==> config.mk <==
export PLATFORM = asap7
export DESIGN_NAME = id_ex_stage
export DESIGN_NICKNAME = d
export VERILOG_FILES = /design/src/rtl/psrv_pkg.sv /design/src/rtl/id_ex_hazard_unit.sv /design/src/rtl/id_ex_stage.sv
export SDC_FILE = /design/constraint.sdc
export NUM_CORES = 1
export LEC_CHECK = 0
export BUFFER_PORTS_ARGS = -buffer_cell BUFx2_ASAP7_75t_R
export CAP_MARGIN = 20
export CORE_MARGIN = 1.5
export CORE_UTILIZATION = 49
export CORNER = TC
export DETAILED_ROUTE_END_ITERATION = 12
export HOLD_SLACK_MARGIN = 6.0
export PLACE_DENSITY = 0.82
export SYNTH_ARGS = -nofsm -noshare
export SYNTH_HDL_FRONTEND = slang
export SYNTH_SLANG_ARGS = --single-unit
==> constraint.sdc <==
# times in ps, capacitances in fF
create_clock -name clk_i -period 610 [get_ports clk_i]
set_clock_uncertainty 15 [all_clocks]
set_input_delay 122 -clock clk_i [delete_from_list [all_inputs] [get_ports clk_i]]
set_output_delay 122 -clock clk_i [all_outputs]
set_load 10 [all_outputs]
==> src/rtl/psrv_pkg.sv <==
// Shared definitions for the pipeline: datapath widths, ALU opcodes, operand selects
// and a register-match helper used by the hazard logic.
package psrv_pkg;

    localparam int XLEN    = 32;
    localparam int ALUOP_W = 6;
    localparam int RA_W    = 5;

    typedef enum logic [ALUOP_W-1:0] {
        ALU_ADD  = 6'd0,
        ALU_SLL  = 6'd1,
        ALU_SLT  = 6'd2,
        ALU_SLTU = 6'd3,
        ALU_XOR  = 6'd4,
        ALU_SRL  = 6'd5,
        ALU_OR   = 6'd6,
        ALU_AND  = 6'd7,
        ALU_SRA  = 6'd8,
        ALU_SUB  = 6'd9
    } alu_op_e;

    localparam logic OP1_RS1 = 1'b0;
    localparam logic OP1_PC  = 1'b1;
    localparam logic OP2_RS2 = 1'b0;
    localparam logic OP2_IMM = 1'b1;

    // A writer hits a source only when it writes a real register (x0 never matches).
    function automatic logic reg_hit(input logic we, input logic [RA_W-1:0] rd,
                                     input logic [RA_W-1:0] rs);
        return we && (rd != '0) && (rd == rs);
    endfunction

endpackage

==> src/rtl/id_ex_hazard_unit.sv <==
// Combinational operand forwarding and load-use / RAW stall detection.
// PSRV_FWD_EN enables the EX/MEM/WB bypass paths; without it every RAW hazard stalls.
module id_ex_hazard_unit #(
    parameter int XLEN = psrv_pkg::XLEN,
    parameter int RA_W = psrv_pkg::RA_W
) (
    input  logic [RA_W-1:0] rs1_addr_i,
    input  logic [RA_W-1:0] rs2_addr_i,
    input  logic [XLEN-1:0] rs1_data_i,
    input  logic [XLEN-1:0] rs2_data_i,
    input  logic            op1_sel_i,
    input  logic            ex_valid_i,
    input  logic            ex_rd_we_i,
    input  logic [RA_W-1:0] ex_rd_addr_i,
    input  logic            ex_is_load_i,
    input  logic [XLEN-1:0] ex_result_i,
    input  logic            mem_we_i,
    input  logic [RA_W-1:0] mem_addr_i,
    input  logic [XLEN-1:0] mem_data_i,
    input  logic            wb_we_i,
    input  logic [RA_W-1:0] wb_addr_i,
    input  logic [XLEN-1:0] wb_data_i,
    output logic [XLEN-1:0] fwd_rs1_o,
    output logic [XLEN-1:0] fwd_rs2_o,
    output logic            load_use_o
);
    import psrv_pkg::*;

    logic rs1_read;
    assign rs1_read = (op1_sel_i == OP1_RS1);

`ifdef PSRV_FWD_EN
    logic ex_alu_wr;
    logic ex_load_wr;

    assign ex_alu_wr  = ex_valid_i & ex_rd_we_i & ~ex_is_load_i;
    assign ex_load_wr = ex_valid_i & ex_rd_we_i & ex_is_load_i;

    always_comb begin
        fwd_rs1_o = rs1_data_i;
        if (rs1_addr_i == '0)                                  fwd_rs1_o = '0;
        else if (reg_hit(ex_alu_wr, ex_rd_addr_i, rs1_addr_i)) fwd_rs1_o = ex_result_i;
        else if (reg_hit(mem_we_i, mem_addr_i, rs1_addr_i))    fwd_rs1_o = mem_data_i;
        else if (reg_hit(wb_we_i, wb_addr_i, rs1_addr_i))      fwd_rs1_o = wb_data_i;

        fwd_rs2_o = rs2_data_i;
        if (rs2_addr_i == '0)                                  fwd_rs2_o = '0;
        else if (reg_hit(ex_alu_wr, ex_rd_addr_i, rs2_addr_i)) fwd_rs2_o = ex_result_i;
        else if (reg_hit(mem_we_i, mem_addr_i, rs2_addr_i))    fwd_rs2_o = mem_data_i;
        else if (reg_hit(wb_we_i, wb_addr_i, rs2_addr_i))      fwd_rs2_o = wb_data_i;
    end

    // rs2 always counts: even with an immediate operand it still feeds store data.
    assign load_use_o = (rs1_read & reg_hit(ex_load_wr, ex_rd_addr_i, rs1_addr_i))
                      | reg_hit(ex_load_wr, ex_rd_addr_i, rs2_addr_i);
`else
    logic ex_wr;
    logic rs1_hit;
    logic rs2_hit;
    logic unused_bypass;

    assign ex_wr = ex_valid_i & ex_rd_we_i;

    assign fwd_rs1_o = (rs1_addr_i == '0) ? '0 : rs1_data_i;
    assign fwd_rs2_o = (rs2_addr_i == '0) ? '0 : rs2_data_i;

    // Any in-flight writer of a read source stalls until it has retired through WB.
    assign rs1_hit = reg_hit(ex_wr, ex_rd_addr_i, rs1_addr_i)
                   | reg_hit(mem_we_i, mem_addr_i, rs1_addr_i)
                   | reg_hit(wb_we_i, wb_addr_i, rs1_addr_i);
    assign rs2_hit = reg_hit(ex_wr, ex_rd_addr_i, rs2_addr_i)
                   | reg_hit(mem_we_i, mem_addr_i, rs2_addr_i)
                   | reg_hit(wb_we_i, wb_addr_i, rs2_addr_i);

    assign load_use_o = (rs1_read & rs1_hit) | rs2_hit;

    assign unused_bypass = ^{ex_result_i, mem_data_i, wb_data_i, ex_is_load_i};
`endif

endmodule

==> src/rtl/id_ex_stage.sv <==
// ID/EX pipeline register with operand selection and hazard handling in front of the ALU.
// Bypassing is built only when PSRV_FWD_EN is defined; otherwise RAW hazards stall.
module id_ex_stage #(
    parameter int XLEN    = psrv_pkg::XLEN,
    parameter int ALUOP_W = psrv_pkg::ALUOP_W,
    parameter int RA_W    = psrv_pkg::RA_W
) (
    input  logic               clk_i,
    input  logic               rst_i,
    input  logic               flush_i,
    input  logic               id_valid_i,
    output logic               id_ready_o,
    input  logic [XLEN-1:0]    pc_i,
    input  logic [XLEN-1:0]    imm_i,
    input  logic [RA_W-1:0]    rs1_addr_i,
    input  logic [RA_W-1:0]    rs2_addr_i,
    input  logic [XLEN-1:0]    rs1_data_i,
    input  logic [XLEN-1:0]    rs2_data_i,
    input  logic [ALUOP_W-1:0] aluop_i,
    input  logic               op1_sel_i,
    input  logic               op2_sel_i,
    input  logic [RA_W-1:0]    rd_addr_i,
    input  logic               rd_we_i,
    input  logic               is_load_i,
    input  logic [XLEN-1:0]    ex_result_i,
    input  logic               mem_we_i,
    input  logic [RA_W-1:0]    mem_addr_i,
    input  logic [XLEN-1:0]    mem_data_i,
    input  logic               wb_we_i,
    input  logic [RA_W-1:0]    wb_addr_i,
    input  logic [XLEN-1:0]    wb_data_i,
    output logic               ex_valid_o,
    input  logic               ex_ready_i,
    output logic [XLEN-1:0]    op1_o,
    output logic [XLEN-1:0]    op2_o,
    output logic [ALUOP_W-1:0] aluop_o,
    output logic [XLEN-1:0]    store_data_o,
    output logic [XLEN-1:0]    pc_o,
    output logic [RA_W-1:0]    rd_addr_o,
    output logic               rd_we_o,
    output logic               is_load_o
);
    import psrv_pkg::*;

    logic               ex_valid_q, ex_valid_d;
    logic [XLEN-1:0]    op1_q, op1_d;
    logic [XLEN-1:0]    op2_q, op2_d;
    logic [ALUOP_W-1:0] aluop_q, aluop_d;
    logic [XLEN-1:0]    store_data_q, store_data_d;
    logic [XLEN-1:0]    pc_q, pc_d;
    logic [RA_W-1:0]    rd_addr_q, rd_addr_d;
    logic               rd_we_q, rd_we_d;
    logic               is_load_q, is_load_d;

    logic [XLEN-1:0]    fwd_rs1;
    logic [XLEN-1:0]    fwd_rs2;
    logic               load_use;
    logic               advance;
    logic               accept;

    id_ex_hazard_unit #(
        .XLEN (XLEN),
        .RA_W (RA_W)
    ) u_hazard (
        .rs1_addr_i   (rs1_addr_i),
        .rs2_addr_i   (rs2_addr_i),
        .rs1_data_i   (rs1_data_i),
        .rs2_data_i   (rs2_data_i),
        .op1_sel_i    (op1_sel_i),
        .ex_valid_i   (ex_valid_q),
        .ex_rd_we_i   (rd_we_q),
        .ex_rd_addr_i (rd_addr_q),
        .ex_is_load_i (is_load_q),
        .ex_result_i  (ex_result_i),
        .mem_we_i     (mem_we_i),
        .mem_addr_i   (mem_addr_i),
        .mem_data_i   (mem_data_i),
        .wb_we_i      (wb_we_i),
        .wb_addr_i    (wb_addr_i),
        .wb_data_i    (wb_data_i),
        .fwd_rs1_o    (fwd_rs1),
        .fwd_rs2_o    (fwd_rs2),
        .load_use_o   (load_use)
    );

    assign advance    = ~ex_valid_q | ex_ready_i;
    assign accept     = advance & ~load_use & ~flush_i & id_valid_i;
    assign id_ready_o = flush_i | (advance & ~load_use);

    // Payload only moves on accept, so a stalled EX sees perfectly stable operands.
    always_comb begin
        ex_valid_d   = ex_valid_q;
        op1_d        = op1_q;
        op2_d        = op2_q;
        aluop_d      = aluop_q;
        store_data_d = store_data_q;
        pc_d         = pc_q;
        rd_addr_d    = rd_addr_q;
        rd_we_d      = rd_we_q;
        is_load_d    = is_load_q;

        if (flush_i) begin
            ex_valid_d = 1'b0;
        end else if (advance) begin
            ex_valid_d = id_valid_i & ~load_use;
        end

        if (accept) begin
            op1_d        = (op1_sel_i == OP1_PC)  ? pc_i  : fwd_rs1;
            op2_d        = (op2_sel_i == OP2_IMM) ? imm_i : fwd_rs2;
            aluop_d      = aluop_i;
            store_data_d = fwd_rs2;
            pc_d         = pc_i;
            rd_addr_d    = rd_addr_i;
            rd_we_d      = rd_we_i;
            is_load_d    = is_load_i;
        end
    end

    always_ff @(posedge clk_i or posedge rst_i) begin
        if (rst_i) begin
            ex_valid_q   <= 1'b0;
            op1_q        <= '0;
            op2_q        <= '0;
            aluop_q      <= '0;
            store_data_q <= '0;
            pc_q         <= '0;
            rd_addr_q    <= '0;
            rd_we_q      <= 1'b0;
            is_load_q    <= 1'b0;
        end else begin
            ex_valid_q   <= ex_valid_d;
            op1_q        <= op1_d;
            op2_q        <= op2_d;
            aluop_q      <= aluop_d;
            store_data_q <= store_data_d;
            pc_q         <= pc_d;
            rd_addr_q    <= rd_addr_d;
            rd_we_q      <= rd_we_d;
            is_load_q    <= is_load_d;
        end
    end

    assign ex_valid_o   = ex_valid_q;
    assign op1_o        = op1_q;
    assign op2_o        = op2_q;
    assign aluop_o      = aluop_q;
    assign store_data_o = store_data_q;
    assign pc_o         = pc_q;
    assign rd_addr_o    = rd_addr_q;
    assign rd_we_o      = rd_we_q;
    assign is_load_o    = is_load_q;

endmodule

### Word-level counts from Yosys, hierarchy flattened

Cells that the tools add are included.

* eq/ne operators: 6
* bitwise gates (word level): 17
* muxes and demuxes: 6
* reductions and logical operators: 15

Operators with widths (number)
* $mux 32: 4
* $eq 5x5->1: 6
* $reduce_bool 5->1: 3
* $logic_not 5->1: 2
* $logic_and 1x1->1: 9
* $or 1x1->1: 7
* $and 1x1->1: 6
* $not 1->1: 4
* $mux 1: 2
* $reduce_bool 2->1: 1

* output and inout port bits: 143
* bits of input ports: 266
* register bits after elaboration: 142
* word-level logic and storage cells: 53

### Logic depth before layout (Yosys ltp)

Gate-level depths: netlist (run 1).

* word-level depth: 11
* depth in mapped cells: 9

### Modules after synthesis

A second synthesis (run 1) with hierarchy kept.

* cells, all modules: 871
* area total of the unflattened synthesis: 116.246 um2

By module, submodules not included
* id_ex_stage: area an instance 103.197 um2, cells an instance 750, instances 1
* id_ex_hazard_unit: area an instance 13.049 um2, cells an instance 121, instances 1

### Worst setup path before layout (run 1)

No wires, ideal clock.

* kind: in2out
* start point: input port rs2_addr_i[4]
* end point: output port id_ready_o
* path slack: 118.9 ps
* arrival: 354.1 ps
* buffers on the path: 2
* cell stages on the path: 8
* required time: 473.0 ps
* path through: XOR2x2 AND5x1 AO21x1 AO221x1 BUFx3 BUFx4f OR4x1 NAND2x1

* longest elaborated chain between the ends: 8

RTL lines
* start: declaration: RTL line id_ex_stage.sv:16 `input logic [RA_W-1:0] rs2_addr_i,`
* $eq 5x5->1: RTL line psrv_pkg.sv:30 `return we && (rd != '0) && (rd == rs);`
* $logic_and 1x1->1: RTL line psrv_pkg.sv:30
* $or 1x1->1: RTL line id_ex_hazard_unit.sv:72 `| reg_hit(mem_we_i, mem_addr_i, rs2_addr_i)`
* $or 1x1->1 (*): RTL line id_ex_hazard_unit.sv:73 `| reg_hit(wb_we_i, wb_addr_i, rs2_addr_i);`
* $or 1x1->1 (*): RTL line id_ex_hazard_unit.sv:75 `assign load_use_o = (rs1_read & rs1_hit) | rs2_hit;`
* $not 1->1 (*): RTL line id_ex_stage.sv:88 `assign id_ready_o = flush_i | (advance & ~load_use);`
* $and 1x1->1 (*): RTL line id_ex_stage.sv:88
* $or 1x1->1 (*): RTL line id_ex_stage.sv:88
* end: declaration: RTL line id_ex_stage.sv:12 `output logic id_ready_o,`

Mark *: on every way between the ends. The rest lies on a longest branch, timed or not.

### Worst setup path after layout (run 1)

* start point: register rd_addr_q[0] (netlist: rd_addr_o[0])
* end point: output port id_ready_o

* longest elaborated chain between the ends: 10

RTL lines
* start: declaration: RTL line id_ex_stage.sv:51 `logic [RA_W-1:0] rd_addr_q, rd_addr_d;`
* start signal: assignment: RTL line id_ex_stage.sv:138 `rd_addr_q <= rd_addr_d;`
* $reduce_bool 5->1: RTL line psrv_pkg.sv:30
* $logic_and 1x1->1 (2 in series): RTL line psrv_pkg.sv:30
* $or 1x1->1: RTL line id_ex_hazard_unit.sv:69 `| reg_hit(mem_we_i, mem_addr_i, rs1_addr_i)`
* $or 1x1->1: RTL line id_ex_hazard_unit.sv:70 `| reg_hit(wb_we_i, wb_addr_i, rs1_addr_i);`
* $and 1x1->1: RTL line id_ex_hazard_unit.sv:75
* $or 1x1->1 (*): RTL line id_ex_hazard_unit.sv:75
* $not 1->1 (*): RTL line id_ex_stage.sv:88
* $and 1x1->1 (*): RTL line id_ex_stage.sv:88
* $or 1x1->1 (*): RTL line id_ex_stage.sv:88

Marked as above.

==> results of run 1 <==
-- routing by layer --
metal,GRT usage (%),part of all wire (%),vias to the layer above
M1,-,-,3415
M2,23.38,32,4858
M3,20.01,44,765
M5,6.398,10,2
M7,0,0,-
M6,0,0,2
M4,4.898,13,235
-- state kept, by name, summed over array words and instances, names as in the netlist --
name	flops
rd_addr_o	5
ex_valid_o	1
store_data_o	32
aluop_o	6
is_load_o	1
pc_o	32
op2_o	32
op1_o	32
rd_we_o	1
-- critical path, stage by stage (launching register included) --
cell         delay, ps
DFFASRHQNx1         78
XOR2x2              38
AND5x1              24
AO21x1              22
AO221x2             43
OR4x1               38
NAND2x1             12
BUFx2               38
-- how the worst max path moves through the flow --
stage / end / slack, ps / cells past startpoint
floorplan: aluop_o[0] / 89 / 1
global placement: id_ready_o / 99 / 8
detailed placement: id_ready_o / 99 / 8
CTS: id_ready_o / 93 / 7
global route: id_ready_o / 79 / 7
finish: id_ready_o / 95 / 7
-- metrics by stage --
stage               hold WS [ps]  instance area, sq um  instances  setup slack [ps]
floorplan                  64.99                 119.6        965             88.91
global placement           56.57                 140.3       1329             99.45
detailed placement         56.56                 140.3       1329             99.18
CTS                        49.29                 145.1       1361             92.68
global route               22.55                 146.0       1363             78.95
finish                     28.38                 146.0       1363             94.76
-- power groups by stage --
| stage | clock [mW] | combinational [mW] | sequential, mW |
|---|---|---|---|
| after global routing | 0.265 | 0.517 | 0.347 |
| after floorplan | 0 | 0.396 | 0.350 |
| after global placement | 0 | 0.498 | 0.350 |
| after CTS | 0.256 | 0.502 | 0.346 |
| final | 0.254 | 0.502 | 0.345 |
| after detailed placement | 0 | 0.500 | 0.351 |
-- cells by family after synthesis --
kind of cell | count (synthesis)
AO/OA/AOI/OAI | 213
XOR/XNOR | 29
buffers and inverters | 214
flip-flops | 142
other | 1
AND/OR/NAND/NOR | 225
-- final cells by class --
| type | count | area, sq um |
|---|---|---|
| Clock inverter | 11 | 1.035 |
| Tap cell | 110 | 3.208 |
| Timing Repair Buffer | 322 | 24.49 |
| Multi-Input combinational cell | 467 | 46.93 |
| Fill cell | 1254 | 79.32 |
| Tie cell | 142 | 6.211 |
| Clock buffer | 21 | 3.791 |
| Sequential cell | 142 | 53.83 |
| Inverter | 148 | 6.517 |
-- synth_stat cells (2+ instances only) --
master,instances
AND2x2,32
AND3x1,33
AND4x1,6
AND5x1,3
AO21x1,34
AO22x1,32
BUFx2,44
BUFx4f,6
BUFx6f,15
DFFASRHQNx1,142
INVx1,148
OA21x2,145
OR3x1,142
OR4x1,4
OR5x1,2
XNOR2x2,20
XOR2x2,9
==> results by group, run 1 <==
Routing
  – Drt total wl: 3.080 mm
  – M4 wire len: 406 microns
  – DRT Pass-1 Iters: 4
  – Wire per inst: 2.260 microns
  – Vias per cell: 6.806
  – DRC Markers: 0
  – DR WL M3: 1.362 mm
  – Via Count: 9,277
  – Iteration-0 DRC Markers: 296
  – ANT nets after route: 0
  – DRT M2 WL: 990 microns

Power
  – Comb power frac: 45.6%
  – Power Density: 7534 nW/um^2
  – Part of the power in registers: 31.3%
  – NetSw: 0.4781 mW
  – Share of total power in the clock network: 23.0%
  – Worst VDD drop: 2.490 mV
  – Pint: 0.6220 mW
  – Lkg Pwr: 101.4 nW
  – Total power: 1.100 mW
  – Switch share: 43.45%

Clock network
  – Clk pin slew, worst setup/hold paths: 17 ps
  – Clock latency on the worst-skew pair: 83 ps
  – Clock sink total: 142
  – Root Buffer: BUFx4
  – Longest Clk Path Bufs: 2
  – H-tree depth: 4
  – CTS Buf Count: 17
  – CTS tree: done
  – Post-CTS Resized: 0
  – Cts-stage hold buffer count: 0
  – Post-CTS Setup Inserts: 0

Finish
  – Most frequent cells in the layout: BUFx2 (315), INVx1 (147), OA21x2 (145)
  – Share of cells above drive strength 1: 44.93%
  – ANT cells: 0
  – Commonest non-fill, non-tap cell in the layout: BUFx2
  – Final #Nets: 1,506
  – Final Core Density: 64.80%
  – Synthesis-to-layout area growth: 28.71%

Logic synthesis
  – Post-synth top area cell: DFFASRHQNx1
  – Synth Register Bits: 142
  – Xor/xnor share of the synthesized area: 4.100%
  – Most used DFF post-synth: DFFASRHQNx1
  – Synth top area cells: DFFASRHQNx1 (47%), OA21x2 (13%), OR3x1 (11%)
  – Synth async-reset ratio: 100.0%
  – Distinct cells, synth: 24
  – Mapped Area: 113.4 sq um
  – Post-synthesis sequential area ratio: 47.45%
  – Synthesized netlist cell count: 824
  – Simple-gate share of the synthesized area: 17.66%
  – Adder-Cell Fraction of Synth Area: 0%
  – Yosys warnings: 1
  – Syn avg cell area: 0.1377 sq um
  – Post-synth top area share: 47.45%
  – Compound-cell area share of the yosys netlist: 19.60%
  – Largest family of logic cells by synthesized area: compound AO/OA/AOI/OAI gates

STA
  – Setup TNS: 0 ps
  – Slew @ Worst Pin: 220.0 ps
  – Fin crit share: 84.47%
  – Slew headroom: 31.25%
  – Fin crit period: 515.2 ps
  – Final Max Tran Viols: 0
  – RSZ-0062 raised after global routing: no
  – Fin. Hold Viols: 0
  – Fmax: 1941 MHz
  – Final setup violation count: 0

Setup path
  – WS Path Type: register to output port
  – WP data required: 473 ps
  – Worst Setup SP: rd_addr_o[0]
  – Crit Reg-Reg Endpoint: pc_o[27]
  – R2R cell count: 7
  – CP Launch Type: register
  – Worst Path Arrival: 378 ps
  – Flop2flop setup slack: 183 ps
  – FF-to-FF Start: rd_addr_o[0]
  – Critical Path End Type: output port
  – Worst-path fanout max: 5

Global route
  – Global Route Usage Sum: 10.98%
  – Number of global-route vias before repair: 8,505
  – Largest net degree at the start of global routing: 142
  – Grt ovf: 0
  – First-pass GRT wire length: 4.595 mm

Floorplanning
  – Row count: 55
  – I/O pin count: 409
  – DIE WIDTH: 18.22 microns
  – Starting Density: 50.35%
  – Core Area: 225.3 sq um
  – Die height: 18.22 microns
  – Die area: 331.8 sq um

Placement
  – Port bufs: 312
  – Gpl congestion: 0.5580
  – HPWL after DPL: 2.225 mm

Worst hold path
  – Hold/Removal Path Class: primary input to async pin

Run
  – Max-cap violations: 0

Outcome
  – Outcome: completed
(Power assumes the default switching activity.)
==> run 2, diff against run 1 <==
--- a/config.mk
+++ b/config.mk
@@ -8,11 +8,11 @@
 export BUFFER_PORTS_ARGS = -buffer_cell BUFx2_ASAP7_75t_R
 export CAP_MARGIN = 20
 export CORE_MARGIN = 1.5
-export CORE_UTILIZATION = 49
+export CORE_UTILIZATION = 44
 export CORNER = TC
 export DETAILED_ROUTE_END_ITERATION = 12
 export HOLD_SLACK_MARGIN = 6.0
-export PLACE_DENSITY = 0.82
+export PLACE_DENSITY = 0.78
 export SYNTH_ARGS = -nofsm -noshare
 export SYNTH_HDL_FRONTEND = slang
 export SYNTH_SLANG_ARGS = --single-unit
==> constraint.sdc (replaced) <==
# times in ps, capacitances in fF
create_clock -name clk_i -period 417 [get_ports clk_i]
set_clock_uncertainty 15 [all_clocks]
set_input_delay 83.4 -clock clk_i [delete_from_list [all_inputs] [get_ports clk_i]]
set_output_delay 83.4 -clock clk_i [all_outputs]
set_load 10 [all_outputs]
==> results by group, run 2 (synthesis results as in run 1) <==
Outcome
  – Outcome: finished, violations left
  – Failing checks: setup timing

Placement
  – Port bufs: 312 (unchanged)
  – Placed Cells: 1,347 (+1.4%)
  – HPWL after DPL: 2.338 mm (+5.1%)
  – Gpl congestion: 0.5567 (-0.23%)

Routing
  – Via Count: 9,417 (+1.5%)
  – Drt total wl: 3.181 mm (+3.3%)
  – ANT nets after route: 0 (unchanged)
  – Vias per cell: 6.809 (about the same)
  – DRT Pass-1 Iters: 4 (unchanged)
  – Wire per inst: 2.300 microns (+1.8%)
  – DRC Markers: 0 (unchanged)
  – Iteration-0 DRC Markers: 212 (-28%)

Clock network
  – H-tree depth: 4 (unchanged)
  – CTS Buf Count: 17 (unchanged)
  – Longest Clk Path Bufs: 2 (unchanged)
  – Clock sink total: 142 (unchanged)
  – CTS tree: done
  – Root Buffer: BUFx4
  – Clock latency on the worst-skew pair: 84 ps (about the same)
  – Clk pin slew, worst setup/hold paths: 17 ps (about the same)

Setup path
  – Crit Reg-Reg Endpoint: op1_o[27]
  – CP peak stage delay: 75 ps (-4 ps)
  – Slowest cell on crit path: DFFASRHQNx1
  – Flop2flop setup slack: 22 ps (-161 ps)
  – CP Launch Type: register
  – Worst Path Arrival: 351 ps (-27 ps)
  – FF-to-FF Start: rd_addr_o[3]
  – Worst path cell trace: XOR2x2 > AND5x1 > AO21x1 > AO221x2 > OR4x1 > NAND2x1 > BUFx6f
  – Critical Path End Type: output port
  – Worst-path fanout max: 4 (-1)
  – R2R cell count: 8 (+1)
  – WP data required: 319 ps (-154 ps)
  – WS Path Type: register to output port

Finish
  – Final cell count without fillers: 1,383 (+1.5%)
  – Most frequent cells in the layout: BUFx2 (313), INVx1 (147), OA21x2 (145)
  – Multi-input gate area: 46.93 sq um (unchanged)
  – ANT cells: 0 (unchanged)
  – Share of cells above drive strength 1: 45.45% (+0.52 points)
  – Synthesis-to-layout area growth: 30.79%
  – Fillers: 1,403 (+12%)
  – Register area: 53.83 sq um (unchanged)
  – Final #Nets: 1,518 (+0.80%)
  – Commonest non-fill, non-tap cell in the layout: BUFx2

Run
  – Max-cap violations: 0 (unchanged)

Worst hold path
  – Hold/Removal Path Class: primary input to register
  – Hold path cells: 3
  – Hold Path End: ex_valid_o
  – HP Start: ex_ready_i

STA
  – Final Max Tran Viols: 0 (unchanged)
  – Slew @ Worst Pin: 166.0 ps (-54.00 ps)
  – Final setup violation count: 1 (+1)
  – Fin crit period: 449.3 ps
  – RSZ-0062 raised after global routing: yes
  – Fmax: 2226 MHz
  – Fin. Hold Viols: 0 (unchanged)
  – WHS: 12.21 ps (-16.16 ps)
  – Slew headroom: 48.12% (+17 points)
  – Setup TNS: -32.31 ps (-32.31 ps)
  – Post-layout worst setup margin: -32.31 ps (-127.1 ps)
  – Fin crit share: 107.7%

Power
  – Power Density: 11,000 nW/um^2 (+46%)
  – Lkg Pwr: 104.2 nW (+2.7%)
  – Worst VDD drop: 4.345 mV (+74%)
  – Total power: 1.632 mW (+48%)

Global route
  – Largest net degree at the start of global routing: 75 (-47%)
  – Number of global-route vias before repair: 8,654 (+1.8%)
  – Global Route Usage Sum: 10.30% (-0.68 points)
  – Grt ovf: 0 (unchanged)
  – First-pass GRT wire length: 4.798 mm (+4.4%)

Floorplanning
  – Starting Density: 44.40% (-5.9 points)
  – DIE WIDTH: 19.06 microns (+4.6%)
  – I/O pin count: 409 (unchanged)
  – Die area: 363.2 sq um (+9.5%)
  – Die height: 19.06 microns (+4.6%)
  – Row count: 59 (+7.3%)
  – Core Area: 255.5 sq um (+13%)
run 2: cell count changes in the layout (fill, tap and decap cells not counted), sizes merged:
cell     change
BUF         +11
CKINVDC      +3
INV          -2
run 2: layout make-up:
cell class | instances | share of cell area, %
flip-flops and latches | 142 | 36.28
multi-input cells | 467 | 31.63
repair buffers | 334 | 17.37
inverters | 148 | 4.392
tie cells | 142 | 4.186
clock buffers | 20 | 2.555
well taps | 118 | 2.319
clock inverters | 12 | 1.268
run 2: worst max-delay path by stage:
stage                     slack, ps           from  cells after the start    endpoint
after floorplan                   3  rs2_addr_i[4]                      8  id_ready_o
after global placement           15  rs2_addr_i[4]                      8  id_ready_o
after detailed placement          9  mem_addr_i[4]                      8   op1_o[27]
after CTS                       -35   rd_addr_o[3]                      7  id_ready_o
after global routing            -44   rd_addr_o[4]                      7  id_ready_o
final                           -32   rd_addr_o[3]                      7  id_ready_o
run 2: power breakdown:
part	internal [mW]	switching (mW)	leakage (nW)
Sequential	0.477	0.0274	26.6
Clock	0.204	0.185	7.14
Combinational	0.239	0.501	70.4
Total	0.919	0.713	104
run 2: what timing repair did:
item | in CTS | in global routing
pin swaps | 2 | 1
gates cloned | 0 | 0
setup buffers | 2 | 1
endpoints found under the hold margin | 0 | 2
endpoints found under the setup margin | 1 | 1
resized for setup | 3 | 0
hold buffers | 0 | 1
run 2: through the flow:
stage	setup WS [ps]	area, sq um	utilization [%]
after floorplan	3.105	119.6	-
after global placement	14.51	142.3	55.70
after detailed placement	8.902	142.3	55.70
after CTS	-34.80	148.2	58.02
after global routing	-44.41	148.4	58.08
final	-32.31	148.4	58.08
run 2: critical path, delay by kind of cell, from the launching register on:
kind / cells / cell delay, ps
buffers and inverters: 1 / 24
xor gates and xnor gates: 1 / 34
and+or+nand+nor: 3 / 73
AOI/OAI and AO/OA: 2 / 58
DFF: 1 / 75
run 2: layer usage:
| layer | track usage, % | routed length [microns] | up-vias |
|---|---|---|---|
| M7 | 0 | 0 | - |
| M6 | 0 | 0 | 0 |
| M5 | 5.803 | 313 | 0 |
| M4 | 4.409 | 401 | 245 |
| M3 | 19.51 | 1447 | 744 |
| M2 | 21.32 | 1019 | 4989 |
| M1 | - | - | 3439 |
==> run 3, diff against run 2 <==
==> constraint.sdc (replaced) <==
# times in ps, capacitances in fF
create_clock -name clk_i -period 396 [get_ports clk_i]
set_clock_uncertainty 15 [all_clocks]
set_input_delay 79.2 -clock clk_i [delete_from_list [all_inputs] [get_ports clk_i]]
set_output_delay 79.2 -clock clk_i [all_outputs]
set_load 10 [all_outputs]
==> results by group, run 3 (synthesis results as in run 1) <==
Outcome
  – Outcome: finished, violations left
  – Failing checks: setup timing

Floorplanning
  – DIE WIDTH: 19.06 microns (unchanged)
  – I/O pin count: 409 (unchanged)
  – Starting Density: 44.40% (unchanged)
  – Core Area: 255.5 sq um (unchanged)
  – Row count: 59 (unchanged)
  – Die area: 363.2 sq um (unchanged)
  – Die height: 19.06 microns (unchanged)

STA
  – Fin. Hold Viols: 0 (unchanged)
  – Slew @ Worst Pin: 184.5 ps (+18.49 ps)
  – WHS: 15.36 ps (+3.149 ps)
  – RSZ-0062 raised after global routing: yes
  – Final setup violation count: 1 (unchanged)
  – Slew headroom: 42.35% (-5.8 points)
  – Final Max Tran Viols: 0 (unchanged)
  – Fin crit period: 449.9 ps
  – Fin crit share: 113.6%
  – Post-layout worst setup margin: -53.91 ps (-21.60 ps)
  – Fmax: 2223 MHz

Routing
  – Iteration-0 DRC Markers: 251 (+18%)
  – DRC Markers: 0 (unchanged)
  – Via Count: 9,509 (+0.98%)
  – DRT Pass-1 Iters: 4 (unchanged)
  – Drt total wl: 3.198 mm (+0.53%)
  – Wire per inst: 2.286 microns (-0.62%)
  – Vias per cell: 6.797 (-0.18%)
  – ANT nets after route: 0 (unchanged)

Power
  – Worst VDD drop: 4.024 mV (-7.4%)
  – Lkg Pwr: 106.2 nW (+2.0%)
  – Power Density: 11,610 nW/um^2 (+5.5%)

Placement
  – Post-DP Area: 143.4 sq um (+0.76%)
  – Dpl ws: -8.510 ps (-17.41 ps)
  – Port bufs: 312 (unchanged)
  – Gpl congestion: 0.5701 (+2.4%)
  – HPWL after DPL: 2.419 mm (+3.5%)

Finish
  – Commonest non-fill, non-tap cell in the layout: BUFx2
  – Synthesis-to-layout area growth: 32.68%
  – Fillers: 1,442 (+2.8%)
  – ANT cells: 0 (unchanged)
  – Final instance area: 150.5 sq um (+1.4%)
  – Most frequent cells in the layout: BUFx2 (313), INVx1 (147), OA21x2 (145)
  – Final #Nets: 1,534 (+1.1%)
  – Share of cells above drive strength 1: 46.21% (+0.76 points)

Global route
  – Grt ovf: 0 (unchanged)
  – Largest net degree at the start of global routing: 65 (-13%)
  – Global Route Usage Sum: 10.34% (+0.040 points)
  – First-pass GRT wire length: 4.802 mm (about the same)
  – Number of global-route vias before repair: 8,822 (+1.9%)

Setup path
  – Critical Path End Type: output port
  – Worst-path fanout max: 4 (unchanged)
  – Worst Path Arrival: 356 ps (+5 ps)
  – CP Launch Type: register
  – WS Path Type: register to output port
  – WP data required: 302 ps (-17 ps)

Clock network
  – Root Buffer: BUFx4
  – Longest Clk Path Bufs: 2 (unchanged)
  – H-tree depth: 4 (unchanged)
  – CTS tree: done
  – CTS Buf Count: 17 (unchanged)
  – Clk pin slew, worst setup/hold paths: 16 ps (about the same)
  – Clock latency on the worst-skew pair: 84 ps (about the same)
  – Clock sink total: 142 (unchanged)

Worst hold path
  – Hold/Removal Path Class: primary input to register

Run
  – Max-cap violations: 0 (unchanged)
## run 3: changes by cell type in the layout (fill, tap and decap cells not counted), sizes merged
cell     delta
BUF        +16
INV         -3
CKINVDC     +3
## run 3: critical path, stage by stage, from the launching register on
cell and delay [ps]:
DFFASRHQNx1 76, XOR2x2 34, AND5x1 22, AO21x1 21
AO221x2 37, OR4x1 41, NAND2x2 14, BUFx6f 23
## run 3: final cells by class
class | count | area [sq um] | share of cell area, %
clock inverter | 12 | 2.654 | 1.763
clock buffer | 20 | 3.980 | 2.644
timing repair buffer | 350 | 26.90 | 17.87
tap | 118 | 3.441 | 2.286
multi-input combinational | 467 | 46.99 | 31.22
sequential | 142 | 53.83 | 35.76
tie | 142 | 6.211 | 4.126
inverter | 148 | 6.517 | 4.330
## run 3: metal layers
metal | track usage, % | up-vias | wire [microns]
M1 | - | 3471 | -
M4 | 4.164 | 236 | 365
M7 | 0 | - | 0
M2 | 21.63 | 5071 | 1062
M6 | 0 | 0 | 0
M5 | 5.704 | 0 | 302
M3 | 19.69 | 731 | 1468
## run 3: worst paths after layout
path,startpoint,end,cells after the start,slack (ps)
max,rd_addr_o[3],id_ready_o,7,-54
min,flush_i,ex_valid_o,3,15
max reg2reg,rd_addr_o[3],store_data_o[27],8,16
min reg2reg,op2_o[24],op2_o[24],2,56
max in group asynchronous,rst_i,rd_addr_o[4],4,212
min in group asynchronous,rst_i,pc_o[17],3,16
## run 3: per-stage QoR
| step | cells | setup TNS [ps] | utilization, % | total power [mW] |
|---|---|---|---|---|
| 2_1_floorplan | 965 | 0 | - | 1.149 |
| 3_3_place_gp | 1362 | -136.2 | 56.12 | 1.317 |
| 3_5_place_dp | 1362 | -221.9 | 56.12 | 1.321 |
| 4_1_cts | 1397 | -57.11 | 58.84 | 1.754 |
| 5_1_grt | 1399 | -66.40 | 58.92 | 1.793 |
| 6_report | 1399 | -53.91 | 58.92 | 1.747 |
## run 3: timing repair
action	in CTS	in global routing
hold buffers	1	1
setup buffers	2	1
endpoints found under the hold margin	1	1
endpoints found under the setup margin	1	22
resized for setup	3	1
pin swaps	2	2
## run 3: power by group
| group | total (mW) | internal (mW) | switching (mW) | leakage, nW |
|---|---|---|---|---|
| logic | 0.784 | 0.254 | 0.529 | 71.9 |
| clock network | 0.433 | 0.230 | 0.203 | 7.73 |
| registers | 0.531 | 0.502 | 0.0290 | 26.6 |
| total | 1.75 | 0.986 | 0.761 | 106 |
